==> src/rtl/count_sequencer.sv <==
// rtl/count_sequencer.sv - run/step/halt sequencer for an external up/down event counter
module count_sequencer #(
    parameter int WIDTH    = 4,
    parameter int PRESCALE = 1000000
) (
    input  logic             clk,
    input  logic             rst,
    input  logic             start_p,
    input  logic             stop_p,
    input  logic             step_p,
    input  logic             clr_p,
    input  logic             dir,
    input  logic             wrap,
    input  logic [WIDTH-1:0] limit,
    input  logic [WIDTH-1:0] count_in,
    output logic             inc_o,
    output logic             dec_o,
    output logic             clr_o,
    output logic             running,
    output logic             done,
    output logic             at_limit
);

    localparam int PW = $clog2(PRESCALE);
    localparam logic [PW-1:0] PS_LAST = PW'(PRESCALE - 1);

    typedef enum logic [1:0] {
        IDLE = 2'd0,
        RUN  = 2'd1,
        HALT = 2'd2
    } state_t;

    state_t        state_q, state_d;
    logic [PW-1:0] presc_q, presc_d;
    logic          inc_q, inc_d;
    logic          dec_q, dec_d;
    logic          clr_q, clr_d;
    logic          running_q, running_d;
    logic          done_q, done_d;

    logic tick;
    logic move_inc;
    logic move_dec;
    logic move_clr;
    logic move_stall;

    // Terminal value depends on direction: limit going up, zero going down.
    assign at_limit = dir ? (count_in == limit) : (count_in == '0);

    assign tick = (state_q == RUN) && (presc_q == PS_LAST);

    // What a single move would do given the current count, direction and wrap mode.
    always_comb begin
        move_inc   = dir && !at_limit;
        move_clr   = dir && at_limit && wrap;
        move_dec   = !dir && (!at_limit || wrap);
        move_stall = at_limit && !wrap;
    end

    // Next-state, prescaler and strobe decisions; clear outranks every other command.
    always_comb begin
        state_d = state_q;
        presc_d = presc_q;
        inc_d   = 1'b0;
        dec_d   = 1'b0;
        clr_d   = 1'b0;
        done_d  = 1'b0;

        if (clr_p) begin
            clr_d   = 1'b1;
            state_d = IDLE;
            presc_d = '0;
        end else begin
            case (state_q)
                IDLE: begin
                    if (start_p) begin
                        state_d = RUN;
                        presc_d = '0;
                    end else if (step_p) begin
                        // A stalled step in IDLE is silent: no strobe and no done.
                        inc_d = move_inc;
                        dec_d = move_dec;
                        clr_d = move_clr;
                    end
                end
                RUN: begin
                    if (stop_p) begin
                        state_d = IDLE;
                        presc_d = '0;
                    end else if (tick) begin
                        presc_d = '0;
                        if (move_stall) begin
                            state_d = HALT;
                            done_d  = 1'b1;
                        end else begin
                            inc_d = move_inc;
                            dec_d = move_dec;
                            clr_d = move_clr;
                        end
                    end else begin
                        presc_d = presc_q + PW'(1);
                    end
                end
                HALT: begin
                    if (stop_p) begin
                        state_d = IDLE;
                        presc_d = '0;
                    end
                end
                default: begin
                    state_d = IDLE;
                    presc_d = '0;
                end
            endcase
        end

        running_d = (state_d == RUN);
    end

    // State, prescaler and registered outputs; reset drops any strobe in flight.
    always_ff @(posedge clk or posedge rst) begin
        if (rst) begin
            state_q   <= IDLE;
            presc_q   <= '0;
            inc_q     <= 1'b0;
            dec_q     <= 1'b0;
            clr_q     <= 1'b0;
            running_q <= 1'b0;
            done_q    <= 1'b0;
        end else begin
            state_q   <= state_d;
            presc_q   <= presc_d;
            inc_q     <= inc_d;
            dec_q     <= dec_d;
            clr_q     <= clr_d;
            running_q <= running_d;
            done_q    <= done_d;
        end
    end

    assign inc_o   = inc_q;
    assign dec_o   = dec_q;
    assign clr_o   = clr_q;
    assign running = running_q;
    assign done    = done_q;

endmodule

==> config.mk <==
export PLATFORM = asap7
export DESIGN_NAME = count_sequencer
export DESIGN_NICKNAME = d
export VERILOG_FILES = /design/src/rtl/count_sequencer.sv
export SDC_FILE = /design/constraint.sdc
export NUM_CORES = 1
export LEC_CHECK = 0
export BUFFER_PORTS_ARGS = -buffer_cell BUFx2_ASAP7_75t_R
export CAP_MARGIN = 20
export CORE_MARGIN = 3
export CORE_UTILIZATION = 40
export CORNER = TC
export CTS_BUF_LIST = BUFx4_ASAP7_75t_R BUFx8_ASAP7_75t_R
export DETAILED_ROUTE_END_ITERATION = 6
export PLACE_DENSITY = 0.62
export SYNTH_ARGS = -nofsm -noshare
export SYNTH_HDL_FRONTEND = slang
export SYNTH_SLANG_ARGS = --single-unit
==> constraint.sdc <==
# times in ps, capacitances in fF
create_clock -name clk -period 310 [get_ports clk]
set_input_delay 0 -clock clk [delete_from_list [all_inputs] [get_ports clk]]
set_output_delay 0 -clock clk [all_outputs]
set_load 1 [all_outputs]
Word-level counts from Yosys, hierarchy flattened
Index checks and enable logic that the tools add are counted.
{ "totals": {"regBits": 27, "latch_bits": 0, "mem_bits_rw": 0, "mem_bits_ro": 0, "in_bits": 16, "out_inout_bits": 6, "wordCells": 68, "n_memories": 0} }
{ "classes": {"addsub": 1, "mul": 0, "div": 0, "order_cmp": 0, "n_eq_ne": 7, "shifts": 0, "n_mux": 40, "bitwise_logic": 0, "reduce_logical": 13} }
{ "ops": {"columns": ["op", "count"], "rows": [
  ["two-way mux 20 bit", 5],
  ["one-hot mux 20 bit (3 select lines)", 1],
  ["two-way mux 1 bit", 24],
  ["adder 20 x 1 -> 20 bit, second input constant", 1],
  ["== test 20 bit, second input constant", 1],
  ["two-way mux 2 bit", 6],
  ["logical AND 1 bit", 6],
  ["!= test 3 bit, second input constant", 2],
  ["one-hot mux 1 bit (2 select lines)", 3],
  ["one-hot mux 2 bit (3 select lines)", 1],
  ["== test 2 x 1 -> 1 bit, second input constant", 2],
  ["== test 4 bit", 1],
  ["logical NOT 4 bit", 1],
  ["logical NOT 1 bit", 3],
  ["== test 2 bit, second input constant", 1],
  ["logical NOT 2 bit", 1],
  ["AND reduction 2 bit", 1],
  ["logical OR 1 bit", 1]
]} }

Logic depth before layout (Yosys ltp)
Gate-level depths: netlist of run 1.
{ "depth": {"ltp_word": 10, "mapped_depth": 7, "ltp_nobuf": 6} }

Worst setup path after synthesis of run 1
No wires, ideal clock.
{ "synth_timing": {"path_type": "register to register", "startpoint": "reg presc_q[6]", "endpoint": "reg presc_q[15]", "arrival_time_ps": 304.7, "required_ps": 290.1, "setup_slack_ps": -14.6, "path_stages_with_launch": 7, "n_path_buf": 0, "period_less_slack_ps": 324.6, "cell_sequence": "DFFASRHQNx1 > OR3x1 > OR4x1 > OR4x1 > OR4x1 > OAI21x1 > AND3x2"} }
{ "synth_via": {"elab_chain_len": 6, "elab_cells_between_ends": 7, "classes_between": "add/sub (1); eq/ne (1); mux (4); reduce/logical (1)"} }
{ "synth_rtl": {"columns": ["element", "line", "source"], "rows": [
  ["from (decl)", "34", "logic [PW-1:0] presc_q, presc_d;"],
  ["from (signal assigned)", "132", "presc_q <= presc_d;"],
  ["branches (longest 2 deep; another with adder 20 x 1 -> 20 bit)", null, null],
  ["two-way mux 20 bit (*)", "90", "end else if (tick) begin"],
  ["two-way mux 20 bit (*)", "87", "if (stop_p) begin"],
  ["one-hot mux 20 bit (3 select lines) (*)", "74", "case (state_q)"],
  ["two-way mux 20 bit (*)", "69", "if (clr_p) begin"]
]} }
Every way passes the cells marked *.
A chain may end at the register's enable or synchronous reset.

Final worst setup path of run 1
{ "layout_timing": {"startpoint": "reg presc_q[6]", "endpoint": "reg presc_q[12]"} }
Same word-level chain as after synthesis.

==> reports/results.ini, run 1 <==
[timing]
rsz0062_at_grt=yes
finalClockSkew_ps=4.19
maxSlewViolCount=0
timing.final.crit_share=0.985
finalSetupViolCount=0
hold_viol_final=10
finalHoldWorstSlack_ps=-4.10
max_clock_freq_mhz=3280
worst_pin_slew_ps=225
slew_headroom=0.298
post-route-min-period_ps=305

[place]
placed_area_sq_um=26.9
place_inst=264
port_buffers=21
gp_congestion=0.577
hpwlAfterDp_um=366

[global_routing]
grt_max_degree=27
grt_usage=0.0317
grt_pass1_wl_um=755
grt-ovfl-total=0
grt_pass1_vias=1544

[routing]
top_layer=M5
drt_iter0_drc=31
drc=0
wl_m4_um=28
drtPass1Iterations=4
wl_per_cell_um=1.61
routed_wl_um=456
vias_per_cell=5.95
wl_m3_um=205
num_vias=1684
antenna_left=0
wl_m2_um=214

[setup_path]
cp-end-kind=flop
cp.arrival_ps=343
reg2reg_depth=6
crit_path_max_fanout=7
critical_path_class=flop to flop
ff2ff_setup_slack_ps=5
timing.rr.end=presc_q[12]$_DFFE_PP0P_
critPathLaunchType=flop
required_ps=348
crit-reg2reg-launch=presc_q[6]$_DFFE_PP0P_

[synthesis]
ys_async_sr_fraction=1.00
synth-seq-area-share=0.458
synth_top_area_frac=0.458
yosys_warnings=1
synthTopCellsByArea=DFFASRHQNx1 46%, OAI21x1 6.0%, AND3x1 4.9%, OR3x1 4.9%, INVx1 4.5%
syn_inst=152
synth_area_leader_cell=DFFASRHQNx1
synth_cell_types=22
netlist_area_sq_um=21.5
ys.flop_type=DFFASRHQNx1
yosys-top-cells-count=26 x DFFASRHQNx1, 22 x INVx1, 12 x AND3x1, 12 x OR3x1, 11 x OAI21x1
ys_seq_elements=26
yosysMostFrequentCell=DFFASRHQNx1
avgSynthCellArea_sq_um=0.141

[clock_tree]
htreeDepth=1
clk_latency_ps=55
cts_made_buffers=3
cts_sinks=26
clock_path_buffers=2
cts_tree=done
cts.clk_slew.worst_paths_ps=28
clockRootBuffer=BUFx4

[final_layout]
drive_above_1_share=0.359
area_delta_synth_final_pct=33.3
finish.utilization=0.560
multiInputGateArea_sq_um=10.8
fin_nets=249
antenna-diode-count=0
design_area_sq_um=28.7
stdcell_count=283
nFillCells=274
seq_area_sq_um=9.86

[floorplan]
die-width_um=13.3
num_rows=26
die_y_um=13.3
io_pins=22
die_area_sq_um=178
core_sq_um=51.2
start_util=0.420

[power]
power.leakage_uw=0.0219
p_per_area_nw_per_um2=4520
fin_total_pwr_uw=130
peakVddDrop_v=0.00147

[run_status]
violations=hold timing
status=complete, but fails checks

[job]
maxCapViolations=0

[hold_path]
min_path_type=primary input to asynchronous set/reset pin

[per-stage QoR]
| step | setup TNS, ps | setup slack [ps] |
|---|---|---|
| 2_1_floorplan | -27.8 | -10.4 |
| 3_3_place_gp | 0 | 5.66 |
| 3_5_place_dp | 0 | 1.34 |
| 4_1_cts | 0 | 0.196 |
| 5_1_grt | -4.21 | -2.00 |
| 6_report | 0 | 4.79 |
[flip-flops by register name (all words and copies together) (netlist names)]
signal   flops
clr_o        1
dec_o        1
done         1
inc_o        1
presc_q     20
running      1
state_q      1
[per-layer routing]
metal | global-route usage | up-vias
M5 | 0.00676 | 0
M7 | 0 | -
M3 | 0.0570 | 90
M4 | 0.00732 | 7
M6 | 0 | 0
M2 | 0.0821 | 925
M1 | - | 662
[final cells by class]
class	instances	area share
clock buffers	3	0.0107
inverters	22	0.0336
multi-input cells	102	0.375
flip-flops and latches	26	0.344
well taps	52	0.0529
tie cells	26	0.0397
repair buffers	52	0.144
[timing repair]
action / 4_1_cts / 5_1_grt
setup buffers: 0 / 4
endpoints found under the hold margin: 6 / 1
gates resized for setup: 0 / 2
setup endpoints to repair: 3 / 10
hold buffers: 11 / 1
pin swaps: 1 / 5
[worst max-delay path: stages (launching register included)]
cell and delay (ps):
DFFASRHQNx1 65, OR3x1 36, OR4x1 33, OR4x2 53, OR3x1 42, XOR2x2 38, AND2x2 19
[where the power goes]
part,internal (uW),switching (uW)
logic,11.9,14.9
clock network,17.8,28.5
registers,56.0,0.460
[layout by cell type (no fill, tap or decap)]
| master | n |
|---|---|
| AND2x2 | 10 |
| AND3x1 | 12 |
| AND3x2 | 3 |
| AND4x1 | 6 |
| AND5x1 | 4 |
| AND5x2 | 1 |
| AO21x1 | 8 |
| AOI21x1 | 2 |
| BUFx2 | 33 |
| BUFx3 | 18 |
| BUFx4 | 3 |
| BUFx6f | 1 |
| DFFASRHQNx1 | 26 |
| INVx1 | 22 |
| NAND2x1 | 5 |
| NOR2x1 | 3 |
| OA211x2 | 2 |
| OAI21x1 | 11 |
| OR2x2 | 3 |
| OR3x1 | 12 |
| OR4x1 | 7 |
| OR4x2 | 1 |
| OR5x1 | 2 |
| TIEHIx1 | 26 |
| XNOR2x1 | 2 |
| XNOR2x2 | 4 |
| XOR2x2 | 4 |
[kinds of logic after synthesis]
kind of cell	share of synthesized area
simple gates	0.302
flops	0.458
compound gates	0.114
buf+inv	0.0481
xor+xnor	0.0759
other cells	0.00203
[worst max-delay path by stage]
stage	start	to	slack, ps	depth (start not counted)
floorplan	presc_q[6]$_DFFE_PP0P_	presc_q[15]$_DFFE_PP0P_	-10	6
global placement	presc_q[8]$_DFFE_PP0P_	presc_q[15]$_DFFE_PP0P_	6	6
detailed placement	presc_q[8]$_DFFE_PP0P_	presc_q[15]$_DFFE_PP0P_	1	6
CTS	presc_q[8]$_DFFE_PP0P_	presc_q[15]$_DFFE_PP0P_	0.2	6
global route	presc_q[6]$_DFFE_PP0P_	presc_q[15]$_DFFE_PP0P_	-2	6
finish	presc_q[6]$_DFFE_PP0P_	presc_q[12]$_DFFE_PP0P_	5	6
(Power assumes the default switching activity.)
==> run 2: changes to the inputs <==
ABC_AREA = 1   (was default)
HOLD_SLACK_MARGIN = 6.0   (was default)
PLACE_DENSITY = 0.61   (was 0.62)
==> run 2 against run 1 <==
  * The flow now finishes without violations
  * Die area is 16% higher
  * Largest power group unchanged
  * Hold slack gained 16 ps
  * Via count rose by 11%
  * Largest cell class unchanged
  * Power rose by 5.2%
  * Synthesized area is 31% higher
  * Worst setup slack better by 9.8 ps
  * Cell count up 18%
  * Synthesized cell count rose by 35%
  * Fmax is 3.3% higher
==> reports/results.ini, run 2 <==
[synthesis]
ys_seq_elements=26  ; unchanged
netlist_area_sq_um=28.1  ; +31%
yosys_warnings=1  ; unchanged
yosysMostFrequentCell=INVx1
avgSynthCellArea_sq_um=0.137  ; -3.0%
synth-seq-area-share=0.350  ; -0.108
syn_inst=205  ; +35%
synth_cell_types=34  ; +55%
ys.flop_type=DFFASRHQNx1
synth_top_area_frac=0.350  ; -0.108
yosys-top-cells-count=30 x INVx1, 26 x DFFASRHQNx1, 24 x NAND2x1, 19 x NOR2x1, 13 x OAI21x1
synth_area_leader_cell=DFFASRHQNx1
ys_async_sr_fraction=1.00  ; unchanged
synthTopCellsByArea=DFFASRHQNx1 35%, NAND2x1 7.5%, NOR2x1 5.9%, OAI21x1 5.4%, INVx1 4.7%

[setup_path]
worst_path_most_repeated_cell=INVx2
crit_path_max_fanout=9  ; +2
crit_slowest_cell=DFFASRHQNx1
timing.rr.end=presc_q[13]$_DFFE_PP0P_
path_cells=INVx2 > NAND3x1 > INVx2 > NOR2x2 > INVx2 > NOR2x2 > INVx1 > NAND2x1 > AND3x2
required_ps=348  ; about the same
cp-end-kind=flop
path_delay_family=simple AND/OR/NAND/NOR gates
critical_path_class=flop to flop
crit-reg2reg-launch=state_q[1]$_DFF_PP0_
reg2reg_depth=9  ; +3
ff2ff_setup_slack_ps=15  ; +10 ps
cp.arrival_ps=334  ; -9 ps
cp_slowest_stage_delay_ps=70  ; +5 ps
crit_buf_inv=4  ; +4
critPathLaunchType=flop

[routing]
num_vias=1873  ; +11%
vias_per_cell=5.59  ; -6.0%
wl_per_cell_um=1.54  ; -4.6%
drc=0  ; unchanged
drtPass1Iterations=3  ; -1
antenna_left=0  ; unchanged
routed_wl_um=515  ; +13%
drt_iter0_drc=37  ; +19%

[timing]
finalSetupViolCount=0  ; unchanged
setup-tns-final_ps=0  ; unchanged
hold_viol_final=0  ; -10
worst_pin_slew_ps=226  ; +1.67 ps
max_clock_freq_mhz=3390  ; +3.3%
rsz0062_at_grt=no
post-route-min-period_ps=295  ; -9.84 ps
maxSlewViolCount=0  ; unchanged
slew_headroom=0.293  ; -0.00523
timing.final.crit_share=0.953  ; -0.0318
finalHoldWorstSlack_ps=12.2  ; +16.3 ps
finalClockSkew_ps=3.01  ; -1.18 ps

[global_routing]
grt_max_degree=27  ; unchanged
grt-ovfl-total=0  ; unchanged
grt_pass1_wl_um=862  ; +14%
grt_usage=0.0312  ; -0.000513
grt_pass1_vias=1840  ; +19%

[floorplan]
die_y_um=14.4  ; +7.9%
start_util=0.418  ; -0.00270
io_pins=22  ; unchanged
die-width_um=14.4  ; +7.9%
core_sq_um=67.4  ; +32%
die_area_sq_um=207  ; +16%
num_rows=30  ; +15%

[hold_path]
whs_path_depth=5
min_path_type=primary input to flop
hold_path_end=done$_DFF_PP0_
min_from=count_in[2]

[clock_tree]
cts_sinks=26  ; unchanged
clock_path_buffers=2  ; unchanged
clockRootBuffer=BUFx4
htreeDepth=1  ; unchanged
cts_setup_buffers=0  ; unchanged
cts_made_buffers=3  ; unchanged
clk_latency_ps=54  ; about the same
cts.clk_slew.worst_paths_ps=27  ; about the same
cts_tree=done

[power]
sw_frac_of_total=0.359  ; +0.0200
intPower_uw=87.3  ; +2.0%
peakVddDrop_v=0.00146  ; -0.71%
pwr-share-comb=0.236  ; +0.030
p_per_area_nw_per_um2=3980  ; -12%
p_seq_frac=0.419  ; -0.017
clockPowerShare=0.345  ; -0.013
power.leakage_uw=0.0237  ; +8.3%
net-switching-power_uw=48.8  ; +11%
fin_total_pwr_uw=136  ; +5.2%

[place]
port_buffers=21  ; unchanged
place_inst=313  ; +19%
placed_area_sq_um=32.5  ; +21%
gp_congestion=0.556  ; -3.6%
hpwlAfterDp_um=422  ; +15%

[final_layout]
top_register=presc_q
drive_above_1_share=0.345  ; -0.0139
final_common_cell=BUFx2
area_delta_synth_final_pct=21.6
largest_reg_flops=20  ; unchanged
final_cell_mix=40 x BUFx2, 30 x INVx1, 26 x DFFASRHQNx1, 26 x TIEHIx1, 24 x NAND2x1
design_area_sq_um=34.2  ; +19%
nFillCells=374  ; +36%
antenna-diode-count=0  ; unchanged
fin_nets=293  ; +18%
stdcell_count=335  ; +18%

[run_status]
status=completed

[job]
maxCapViolations=0  ; unchanged

run 2: cell types whose count changed in the layout (fill, tap and decap cells not counted), moves of 7 or more:
| cell | previous run | this run |
|---|---|---|
| BUFx2 | 33 | 40 |
| NOR3x1 | 0 | 7 |
| NOR2x1 | 3 | 19 |
| AND3x1 | 12 | 5 |
| BUFx3 | 18 | 5 |
| INVx1 | 22 | 30 |
| INVx2 | 0 | 7 |
| OR3x1 | 12 | 2 |
| NAND2x1 | 5 | 24 |
run 2: layer usage:
metal	GRT usage	vias to the layer above	wire length, um
M1	-	759	-
M2	0.0614	1037	193
M3	0.0634	56	252
M4	0.0124	21	34
M5	0.0143	0	35
M6	0	0	0
M7	0	-	0
run 2: timing repair:
item,in CTS,in global routing
hold buffers,19,0
endpoints found under the setup margin,0,0
endpoints found under the hold margin,32,0
gates resized for setup,0,0
run 2: through the flow:
| stage | util | worst slack (ps) |
|---|---|---|
| finish | 0.508 | 14.6 |
| global route | 0.508 | 1.54 |
| CTS | 0.508 | 16.9 |
| detailed placement | 0.482 | 19.8 |
| global placement | 0.482 | 24.7 |
| floorplan | - | 37.6 |
run 2: worst register-to-register path, stage delays in order, from the launching register on:
cell and delay, ps:
DFFASRHQNx1 70, INVx2 22, NAND3x1 28, INVx2 15, NOR2x2 30, INVx2 35, NOR2x2 21, INVx1 15
NAND2x1 12, AND3x2 30
run 2: cell families (layout without fill, tap and decap cells):
| kind of cell | count (synthesis) | in the layout | share of synthesized area |
|---|---|---|---|
| simple gates | 97 | 97 | 0.394 |
| xor+xnor | 8 | 8 | 0.0461 |
| compound gates | 30 | 30 | 0.123 |
| flops | 26 | 26 | 0.350 |
| other cells | 1 | 26 | 0.00156 |
| buf+inv | 43 | 88 | 0.0845 |
run 2: layout make-up:
| type | count | area [sq um] | share of cell area |
|---|---|---|---|
| multi-input combinational | 135 | 15.8 | 0.464 |
| sequential | 26 | 9.86 | 0.288 |
| timing repair buffer | 45 | 3.35 | 0.0981 |
| inverter | 40 | 1.94 | 0.0567 |
| tap | 60 | 1.75 | 0.0512 |
| tie | 26 | 1.14 | 0.0333 |
| clock buffer | 3 | 0.306 | 0.00896 |
run 2: power by group through the flow:
stage                     registers, uW  clock network, uW  logic [uW]
after global placement             59.0                  0        28.4
after detailed placement           59.0                  0        28.4
after global routing               57.1               50.9        34.3
after CTS                          57.1               47.7        32.2
after floorplan                    59.1                  0        21.3
final                              57.0               46.9        32.2
run 2: worst max path at each step:
stage / start / endpoint / depth (start not counted)
final: state_q[1]$_DFF_PP0_ / presc_q[13]$_DFFE_PP0P_ / 9
after global placement: running$_DFF_PP0_ / presc_q[13]$_DFFE_PP0P_ / 8
after floorplan: presc_q[7]$_DFFE_PP0P_ / presc_q[15]$_DFFE_PP0P_ / 8
after CTS: state_q[1]$_DFF_PP0_ / presc_q[13]$_DFFE_PP0P_ / 9
after detailed placement: state_q[1]$_DFF_PP0_ / presc_q[13]$_DFFE_PP0P_ / 9
after global routing: state_q[1]$_DFF_PP0_ / presc_q[13]$_DFFE_PP0P_ / 9
==> run 3: changes to the inputs <==
ABC_AREA = default   (was 1)
PLACE_DENSITY = 0.62   (was 0.61)
==> run 3 against run 2 <==
  * Worst setup slack got worse by 10 ps
  * Cell count decreased by 13%
  * Power decreased by 3.4%
  * Critical path depth decreased by 1
  * Die area decreased by 14%
  * Largest power group unchanged
  * Non-clock buffer count increased by 14
  * Hold slack got worse by 2.0 ps
  * First-iteration DRC count decreased by 5.4%
==> reports/results.ini, run 3 (synthesized netlist as in run 1, its figures left out) <==
[run_status]
status=completed

[routing]
drc=0  ; unchanged
antenna_left=0  ; unchanged
wl_per_cell_um=1.63  ; +5.9%
vias_per_cell=5.86  ; +4.7%
num_vias=1698  ; -9.3%
drtPass1Iterations=3  ; unchanged
drt_iter0_drc=35  ; -5.4%
routed_wl_um=472  ; -8.3%

[power]
power.leakage_uw=0.0224  ; -5.4%
p_per_area_nw_per_um2=4510  ; +13%
fin_total_pwr_uw=132  ; -3.4%
peakVddDrop_v=0.00148  ; +1.5%

[timing]
hold_viol_final=0  ; unchanged
finalHoldWorstSlack_ps=10.2  ; -2.02 ps
setup-tns-final_ps=0  ; unchanged
post-route-min-period_ps=305  ; +10.0 ps
worst_pin_slew_ps=227  ; +1.20 ps
finalClockSkew_ps=4.19  ; +1.18 ps
max_clock_freq_mhz=3270  ; -3.3%
maxSlewViolCount=0  ; unchanged
timing.final.crit_share=0.985  ; +0.0323
finalSetupViolCount=0  ; unchanged
slew_headroom=0.289  ; -0.00374
rsz0062_at_grt=yes

[setup_path]
crit_path_max_fanout=7  ; -2
cp.arrival_ps=356  ; +22 ps
path_cells=BUFx3 > AND2x2 > AND5x1 > AND5x2 > AND3x1 > AOI21x1 > BUFx3 > AND2x2
crit-reg2reg-launch=presc_q[8]$_DFFE_PP0P_
required_ps=361  ; +12 ps
timing.rr.end=presc_q[14]$_DFFE_PP0P_
crit_slowest_cell=DFFASRHQNx1
critPathLaunchType=flop
ff2ff_setup_slack_ps=5  ; -10 ps
cp_slowest_stage_delay_ps=63  ; -7 ps
cp-end-kind=flop
reg2reg_depth=8  ; -1
critical_path_class=flop to flop

[clock_tree]
cts_made_buffers=3  ; unchanged
cts_tree=done
clk_latency_ps=55  ; about the same
cts_sinks=26  ; unchanged
clockRootBuffer=BUFx4
cts.clk_slew.worst_paths_ps=28  ; about the same
htreeDepth=1  ; unchanged
clock_path_buffers=2  ; unchanged

[final_layout]
final_cell_mix=39 x BUFx2, 26 x DFFASRHQNx1, 26 x TIEHIx1
area_delta_synth_final_pct=35.7
final_common_cell=BUFx2
fin_nets=256  ; -13%
drive_above_1_share=0.378  ; +0.0327
nFillCells=270  ; -28%
design_area_sq_um=29.2  ; -15%
top_register=presc_q
largest_reg_flops=20  ; unchanged
antenna-diode-count=0  ; unchanged

[global_routing]
grt-ovfl-total=0  ; unchanged
grt_pass1_wl_um=764  ; -11%
grt_pass1_vias=1576  ; -14%
grt_usage=0.0320  ; +0.000858
grt_max_degree=27  ; unchanged

[place]
hpwlAfterDp_um=366  ; -13%
gp_congestion=0.577  ; +3.7%
placed_area_sq_um=26.9  ; -17%
port_buffers=21  ; unchanged

[job]
maxCapViolations=0  ; unchanged

[floorplan]
die_area_sq_um=178  ; -14%
io_pins=22  ; unchanged
die-width_um=13.3  ; -7.3%
core_sq_um=51.2  ; -24%
start_util=0.420  ; +0.00270
num_rows=26  ; -13%
die_y_um=13.3  ; -7.3%

[hold_path]
hold_path_end=running$_DFF_PP0_
whs_path_depth=6  ; +1
min_path_type=primary input to flop
min_from=start_p

==> run 3: cell types whose count changed in the layout (fill, tap and decap cells not counted), sizes merged, moves of 6 or more <==
cell   delta
NAND3     -7
NAND2    -23
INV      -18
XNOR2     +6
OR3      +10
NOR2     -21
BUF      +14
NOR3      -8
==> run 3: worst max-delay path by stage <==
stage / startpoint / end / slack [ps]
global route: presc_q[8]$_DFFE_PP0P_ / presc_q[12]$_DFFE_PP0P_ / -2
finish: presc_q[8]$_DFFE_PP0P_ / presc_q[14]$_DFFE_PP0P_ / 5
global placement: presc_q[8]$_DFFE_PP0P_ / presc_q[15]$_DFFE_PP0P_ / 6
detailed placement: presc_q[8]$_DFFE_PP0P_ / presc_q[15]$_DFFE_PP0P_ / 1
floorplan: presc_q[6]$_DFFE_PP0P_ / presc_q[15]$_DFFE_PP0P_ / -10
CTS: presc_q[8]$_DFFE_PP0P_ / presc_q[15]$_DFFE_PP0P_ / 0.2
==> run 3: power by group <==
part / total (uW) / internal (uW) / switching [uW]
clock network: 46.6 / 17.8 / 28.8
logic: 28.6 / 13.2 / 15.4
registers: 56.4 / 56.0 / 0.466
total: 132 / 87.0 / 44.6
==> run 3: final cells by class <==
cell class / count / area [sq um] / area share
inverters: 22 / 0.962 / 0.0330
flip-flops and latches: 26 / 9.86 / 0.338
clock buffers: 3 / 0.306 / 0.0105
multi-input cells: 102 / 10.8 / 0.369
well taps: 52 / 1.52 / 0.0519
repair buffers: 59 / 4.65 / 0.159
tie cells: 26 / 1.14 / 0.0390
==> run 3: stage by stage <==
| step | setup slack, ps | utilization | std cells |
|---|---|---|---|
| 6_report | 4.64 | 0.570 | 290 |
| 5_1_grt | -2.07 | 0.570 | 290 |
| 4_1_cts | 0.196 | 0.558 | 285 |
| 3_5_place_dp | 1.34 | 0.526 | 264 |
| 3_3_place_gp | 5.66 | 0.526 | 264 |
| 2_1_floorplan | -10.4 | - | 177 |
==> run 3: critical path, delay by kind of cell, from the launching register on <==
kind	cells	cell delay [ps]
buffers and inverters	2	54
and+or+nand+nor	5	158
DFF	1	63
AOI/OAI and AO/OA	1	24
==> run 3: repair_timing <==
action | in CTS | in global routing
setup endpoints to repair | 3 | 10
cloned | 0 | 0
pin swaps | 1 | 5
resized for setup | 0 | 2
hold buffers | 18 | 0
setup buffers | 0 | 5
endpoints found under the hold margin | 33 | 0
==> run 3: layer usage <==
layer / routed length, um / part of all wire / global-route usage
M2: 215 / 0.46 / 0.0818
M3: 221 / 0.47 / 0.0590
M4: 28 / 0.059 / 0.00732
M5: 7 / 0.015 / 0.00653
M6: 0 / 0 / 0
M7: 0 / 0 / 0
